<file path="config.mk">
export PLATFORM = ihp-sg13g2
export DESIGN_NAME = and_gate
export DESIGN_NICKNAME = d
export VERILOG_FILES = /design/src/rtl/and_gate.sv
export SDC_FILE = /design/constraint.sdc
export NUM_CORES = 1
export LEC_CHECK = 0
export BUFFER_PORTS_ARGS = -buffer_cell sg13g2_buf_2
export CORE_UTILIZATION = 40
export DETAILED_ROUTE_END_ITERATION = 8
export HOLD_SLACK_MARGIN = 0.15
export PLACE_DENSITY = 0.82
export SLEW_MARGIN = 20
export SYNTH_ARGS = -nofsm -noshare
export SYNTH_HDL_FRONTEND = slang
export SYNTH_SLANG_ARGS = --single-unit
</file>
<file path="constraint.sdc">
create_clock -name clk -period 1 [get_ports clk]
set_clock_uncertainty 0.1 [all_clocks]
set_input_delay 0.2 -clock clk [delete_from_list [all_inputs] [get_ports clk]]
set_output_delay 0.2 -clock clk [all_outputs]
set_load 0.02 [all_outputs]
</file>
<file path="src/rtl/and_gate.sv">
// and_gate: combinational a&b plus one registered result stage with zero/ones/popcount flags (AND_GATE_FLAGS_EN).
// Latency: out 0 cycles, out_q 1 cycle after accept. Backpressure: in_ready = !out_valid || out_ready.
module and_gate #(
  parameter  int WIDTH = 32,
  localparam int PW    = $clog2(WIDTH + 1)
) (
  output logic [WIDTH-1:0] out,
  input  logic [WIDTH-1:0] a,
  input  logic [WIDTH-1:0] b,
  input  logic             clk,
  input  logic             rst_n,
  input  logic             in_valid,
  output logic             in_ready,
  output logic             out_valid,
  input  logic             out_ready,
  output logic [WIDTH-1:0] out_q,
  output logic             res_zero,
  output logic             res_ones,
  output logic [PW-1:0]    res_pop
);

  logic [WIDTH-1:0] and_ab;
  logic             capture;
  logic             valid_q, valid_d;
  logic [WIDTH-1:0] data_q, data_d;

  assign and_ab   = a & b;
  assign out      = and_ab;
  assign in_ready = !valid_q || out_ready;
  assign capture  = in_valid && in_ready;

  // A capture wins over a drain on the same edge, keeping 1 result per cycle.
  always_comb begin
    valid_d = valid_q;
    data_d  = data_q;
    if (capture) begin
      valid_d = 1'b1;
      data_d  = and_ab;
    end else if (out_ready) begin
      valid_d = 1'b0;
    end
  end

  always_ff @(posedge clk or negedge rst_n) begin
    if (!rst_n) begin
      valid_q <= 1'b0;
      data_q  <= '0;
    end else begin
      valid_q <= valid_d;
      data_q  <= data_d;
    end
  end

  assign out_valid = valid_q;
  assign out_q     = data_q;

`ifdef AND_GATE_FLAGS_EN
  function automatic logic [PW-1:0] popcnt(input logic [WIDTH-1:0] v);
    logic [PW-1:0] s;
    s = '0;
    for (int i = 0; i < WIDTH; i++) begin
      s = s + PW'(v[i]);
    end
    return s;
  endfunction

  logic          zero_q, zero_d;
  logic          ones_q, ones_d;
  logic [PW-1:0] pop_q, pop_d;

  // Flags are derived from the value being registered so they track out_q exactly.
  always_comb begin
    zero_d = zero_q;
    ones_d = ones_q;
    pop_d  = pop_q;
    if (capture) begin
      zero_d = ~|and_ab;
      ones_d = &and_ab;
      pop_d  = popcnt(and_ab);
    end
  end

  always_ff @(posedge clk or negedge rst_n) begin
    if (!rst_n) begin
      zero_q <= 1'b1;
      ones_q <= 1'b0;
      pop_q  <= '0;
    end else begin
      zero_q <= zero_d;
      ones_q <= ones_d;
      pop_q  <= pop_d;
    end
  end

  assign res_zero = zero_q;
  assign res_ones = ones_q;
  assign res_pop  = pop_q;
`else
  assign res_zero = 1'b0;
  assign res_ones = 1'b0;
  assign res_pop  = '0;
`endif

endmodule

</file>
==> flow_summary.json, run 1 <==
{
  "place_area_mm2": 0.003970,
  "wl_metal4_um": 63,
  "synth_seq_area_share_pct": 60.74,
  "area.sequential_mm2": 0.001618,
  "whs_endpoint": "out_q[9]",
  "netlist_top_cells_area": "dfrbpq_1 (61%), mux2_1 (20%), and2_1 (11%), buf_8 (2.7%), buf_1 (2.2%)",
  "n_tap_cell": 0,
  "dieArea_mm2": 0.01359,
  "wl_metal2_um": 4567,
  "grt_pass1_vias": 1472,
  "layout-drive-gt1-share_pct": 53.45,
  "cts_sinks": 33,
  "tightest_slew_ns": 0.2216,
  "slew_violations": 0,
  "wl_per_cell_um": 27.96,
  "arrival_ns": 0.92,
  "peakVddDrop_v": 0.005274,
  "metal3WireLength_um": 3478,
  "hold_viol": 0,
  "min-delay-start": "a[9]",
  "clockBufferDepth": 2,
  "cts-root-buf": "buf_4",
  "fillers": 291,
  "synth_top_cell_area_share_pct": 60.74,
  "drt-pass1-iter-count": 4,
  "routed_wirelength_um": 8109,
  "critPathKind": "in -> async",
  "die_h_um": 116.6,
  "portBuffers": 133,
  "cp.required_ns": 0.94,
  "end_kind": "async pin",
  "multi_input_area_um2": 909.0,
  "grt_pass1_wl_um": 11710,
  "r2r_setup_slack_ns": 0.07,
  "h-tree-depth": 3,
  "fmax_mhz": 1026,
  "crit_fanout": 8,
  "clk_latency_ns": 0.22,
  "place.gp.congestion": 0.5865,
  "viasPerCell": 4.552,
  "dp_hpwl_um": 6691,
  "synth_flop_cell": "dfrbpq_1",
  "rsz0062_at_grt": "no",
  "fin_nets": 353,
  "ff2ff_path_depth": 3,
  "final_area_mm2": 0.004525,
  "finalSetupTns_ns": 0,
  "track_usage_pct": 8.194,
  "pin_count": 142,
  "ys_top_cells_by_count": "dfrbpq_1 (33), and2_1 (32), mux2_1 (30), buf_1 (8), buf_8 (3)",
  "critPathLaunchType": "input port",
  "finalCritPeriodShare_pct": 97.46,
  "synth_seq_cells": 33,
  "power.density_mw_per_mm2": 755.1,
  "ys_types": 10,
  "hold_path_class": "in -> reg",
  "antenna_found_initial": 0,
  "p_total_mw": 3.417,
  "synth_area_leader_cell": "dfrbpq_1",
  "drc": 0,
  "status": "finished, final reports clean",
  "initial_core_util_pct": 41.34,
  "reg2reg_from": "out_valid",
  "postSynthAreaPerCell_um2": 23.77,
  "maxCapViolations": 0,
  "cts.clk_slew.worst_paths_ns": 0.04,
  "num_rows": 21,
  "drtIter0Drc": 43,
  "cts_tree": "built",
  "postCtsSetupBuffers": 0,
  "drv_fanout": 0,
  "grt_max_degree": 9,
  "synthCells": 112,
  "final_core_util_pct": 70.27,
  "numCtsBuffers": 9,
  "yosysWarnings": 1,
  "grt-ovfl-total": 0,
  "syn_area_mm2": 0.002662,
  "relSlewSlack_pct": 91.16,
  "r2r_end": "out_valid",
  "die-width_um": 116.6,
  "antenna_left": 0,
  "yosysMostFrequentCell": "dfrbpq_1",
  "power.leakage_nw": 162.1,
  "setup_violations": 0,
  "layout_min_cycle_time_ns": 0.9746,
  "diodes": 0,
  "whs_path_depth": 3,
  "vias": 1320,
  "area_delta_synth_final_pct": 70.01,
  "core_region_area_mm2": 0.006439
}
-- final cells by class --
type / instances / area share [%]
multi-input combinational: 67 / 20.09
clock inverter: 7 / 0.8420
clock buffer: 9 / 2.887
sequential: 33 / 35.77
timing repair buffer: 166 / 39.13
tie: 8 / 1.283
-- worst max-delay path by stage --
stage	startpoint	endpoint	slack, ns	cells past startpoint
finish	rst_n	out_q[23]	0.03	3
global route	rst_n	out_q[23]	0.01	3
CTS	rst_n	out_q[9]	0.02	3
detailed placement	out_ready	out_q[0]	0.02	6
global placement	out_ready	out_q[28]	0.03	6
floorplan	out_valid	out_q[0]	0.05	4
-- per-layer routing --
| metal | track usage (%) | vias to the layer above | part of all wire (%) |
|---|---|---|---|
| Metal1 | - | 737 | - |
| Metal2 | 21.71 | 571 | 56 |
| Metal3 | 12.33 | 12 | 43 |
| Metal4 | 0 | 0 | 0.78 |
| Metal5 | 0 | - | 0 |
-- repair_timing --
item / 4_1_cts / 5_1_grt
hold buffers: 20 / 3
resized for setup: 0 / 3
endpoints found under the setup margin: 0 / 9
hold endpoints to repair: 22 / 3
-- kinds of logic after synthesis --
family                 count (synthesis)  synth area share (%)
and+or+nand+nor                       35                 12.20
DFF                                   33                 60.74
muxes                                 32                 21.95
buffers and inverters                 11                 4.840
other                                  1                0.2727
-- registers in the layout (all words and copies together) (netlist names) --
name / flops
out_q: 32
out_valid: 1
-- report_power, final --
group	internal, mW	switching (mW)
Combinational	0.384	0.325
Clock	0.350	0.329
Sequential	1.98	0.0519
Total	2.71	0.706
-- per-stage QoR --
stage                     cells  hold WS (ns)  setup slack [ns]
after floorplan             119        0.1968           0.05040
after global placement      252        0.2085           0.02680
after detailed placement    252        0.2088           0.01846
after CTS                   288        0.1504           0.02328
after global routing        290        0.1513           0.01342
final                       290        0.1553           0.02537
-- cells in the final DEF, fill, tap and decap left out --
cell type	instances
inv_1	7
buf_8	7
nand2_2	1
buf_2	134
buf_1	2
mux2_2	2
nand2b_2	1
mux2_1	30
buf_4	9
dfrbpq_1	32
dfrbpq_2	1
and2_1	32
tielo	8
nand2b_1	1
dlygate4sd3_1	23
-- critical path: stages --
cell	delay [ns]
dlygate4sd3_1	0.35
buf_2	0.13
buf_1	0.23
(Power assumes the default switching activity.)
==> inputs of run 2 (changes only) <==
==> constraint.sdc (replaced) <==
create_clock -name clk -period 1 [get_ports clk]
set_clock_uncertainty 0.1 [all_clocks]
set_input_delay 0.2 -clock clk [delete_from_list [all_inputs] [get_ports clk]]
set_output_delay 0.2 -clock clk [all_outputs]
set_load 0.1 [all_outputs]
==> run 2 against run 1 <==
Net effect: total power rose by 19%; clock power shrank 2%; combinational power increased by 95%; first-iteration DRC count is 12% lower; utilization shrank 2.4 points; critical endpoint is now in_ready; routed wire length is 4.0% lower; highest routed layer unchanged; cell area decreased by 3.4%; sequential share of layout area rose by 1.3 points; count of clock-buffer cells in the layout stayed put; register-to-register slack hardly changed; fmax rose by 0.61%.
==> flow_summary.json, run 2 (same netlist as run 1, synthesis figures left out) <==
{
  "cts_sinks": 33,
  "vias": 1277,
  "min-delay-start": "a[16]",
  "clk_latency_ns": 0.22,
  "h-tree-depth": 3,
  "antenna_left": 0,
  "fin_nets": 345,
  "pin_count": 142,
  "numCtsBuffers": 9,
  "largest_reg_flops": 32,
  "whs_path_depth": 3,
  "end_kind": "output port",
  "num_rows": 21,
  "wl_metal4_um": 72,
  "layout_min_cycle_time_ns": 0.9687,
  "hold_viol": 0,
  "dp_hpwl_um": 6506,
  "final_core_util_pct": 67.85,
  "viasPerCell": 4.528,
  "grt_max_degree": 9,
  "die-width_um": 116.6,
  "grt-ovfl-total": 0,
  "tightest_slew_ns": 0.2286,
  "drt-pass1-iter-count": 4,
  "r2r_setup_slack_ns": 0.06,
  "critPathLaunchType": "flip-flop",
  "finalCritPeriodShare_pct": 96.87,
  "cts_tree": "built",
  "n_tap_cell": 0,
  "diodes": 0,
  "cts-root-buf": "buf_4",
  "wl_per_cell_um": 27.62,
  "status": "finished, final reports clean",
  "portBuffers": 133,
  "wl_metal2_um": 4345,
  "metal3WireLength_um": 3370,
  "cts.clk_slew.worst_paths_ns": 0.04,
  "r2r_end": "out_q[18]",
  "track_usage_pct": 7.438,
  "multi_input_area_um2": 909.0,
  "die_h_um": 116.6,
  "slew_violations": 0,
  "dieArea_mm2": 0.01359,
  "final_area_mm2": 0.004369,
  "place.gp.congestion": 0.6206,
  "setup_violations": 0,
  "maxCapViolations": 0,
  "whs_endpoint": "out_q[16]",
  "critPathKind": "reg -> out",
  "crit_fanout": 2,
  "initial_core_util_pct": 41.34,
  "core_region_area_mm2": 0.006439,
  "drc": 0,
  "antenna_found_initial": 0,
  "place_area_mm2": 0.003952,
  "cp.required_ns": 0.70,
  "reg2reg_from": "out_valid",
  "most-common-layout-cells": "buf_2 (134), and2_1 (32), dfrbpq_1 (32)",
  "power.density_mw_per_mm2": 932.4,
  "layout_commonest_cell": "buf_2",
  "arrival_ns": 0.67,
  "hold_path_class": "in -> reg",
  "relSlewSlack_pct": 90.88,
  "final_cells": 282,
  "routed_wirelength_um": 7788,
  "area.sequential_mm2": 0.001618,
  "clockBufferDepth": 2,
  "layout-drive-gt1-share_pct": 54.26,
  "grt_pass1_wl_um": 10530,
  "ff2ff_path_depth": 4,
  "grt_pass1_vias": 1366,
  "power.leakage_nw": 169.7,
  "drtIter0Drc": 38,
  "p_total_mw": 4.074,
  "area_delta_synth_final_pct": 64.14,
  "fillers": 303,
  "drv_fanout": 0,
  "dp_cells": 254,
  "postCtsSetupBuffers": 0,
  "fmax_mhz": 1032,
  "peakVddDrop_v": 0.009697
}
run 2: worst max path at each step:
stage	startpoint	to	slack (ns)	cells after the start
5_1_grt	out_valid	in_ready	-0.01	3
6_report	out_valid	in_ready	0.03	3
3_5_place_dp	out_ready	out_q[14]	-0.04	5
4_1_cts	out_valid	in_ready	0.0006	3
3_3_place_gp	out_ready	out_q[13]	-0.01	5
2_1_floorplan	out_valid	out_q[0]	-0.37	4
run 2: what timing repair did:
item | CTS | global route
gates cloned | 0 | 0
resized for setup | 1 | 4
hold endpoints to repair | 9 | 4
hold buffers | 8 | 4
setup endpoints to repair | 1 | 1
run 2: layer usage:
layer | track usage, % | part of all wire, % | vias up
Metal1 | - | - | 720
Metal2 | 18.80 | 56 | 542
Metal3 | 11.87 | 43 | 15
Metal4 | 0 | 0.92 | 0
Metal5 | 0 | 0 | -
run 2: final cells by class:
cell class                      instances  share of cell area [%]
Sequential cell                        33                   37.04
Timing Repair Buffer                  158                   36.96
Multi-Input combinational cell         67                   20.81
Clock buffer                            9                   2.990
Tie cell                                8                   1.329
Clock inverter                          7                  0.8721
run 2: critical path: stages (launching register included):
cell and delay (ns):
dfrbpq_2 0.20, nand2b_2 0.07, buf_8 0.09, buf_16 0.08
run 2: metrics by stage:
stage	setup TNS [ns]	setup WS [ns]	hold slack (ns)
after floorplan	-11.59	-0.3668	0.1968
after global placement	-0.1171	-0.01406	0.2079
after detailed placement	-0.4034	-0.03898	0.2089
after CTS	0	0.0006490	0.1510
after global routing	-0.01263	-0.01263	0.1484
final	0	0.03128	0.1537
run 2: where the power goes:
part | switching (mW) | internal [mW]
registers | 0.0511 | 1.98
logic | 1.01 | 0.366
clock network | 0.316 | 0.350
total | 1.38 | 2.69
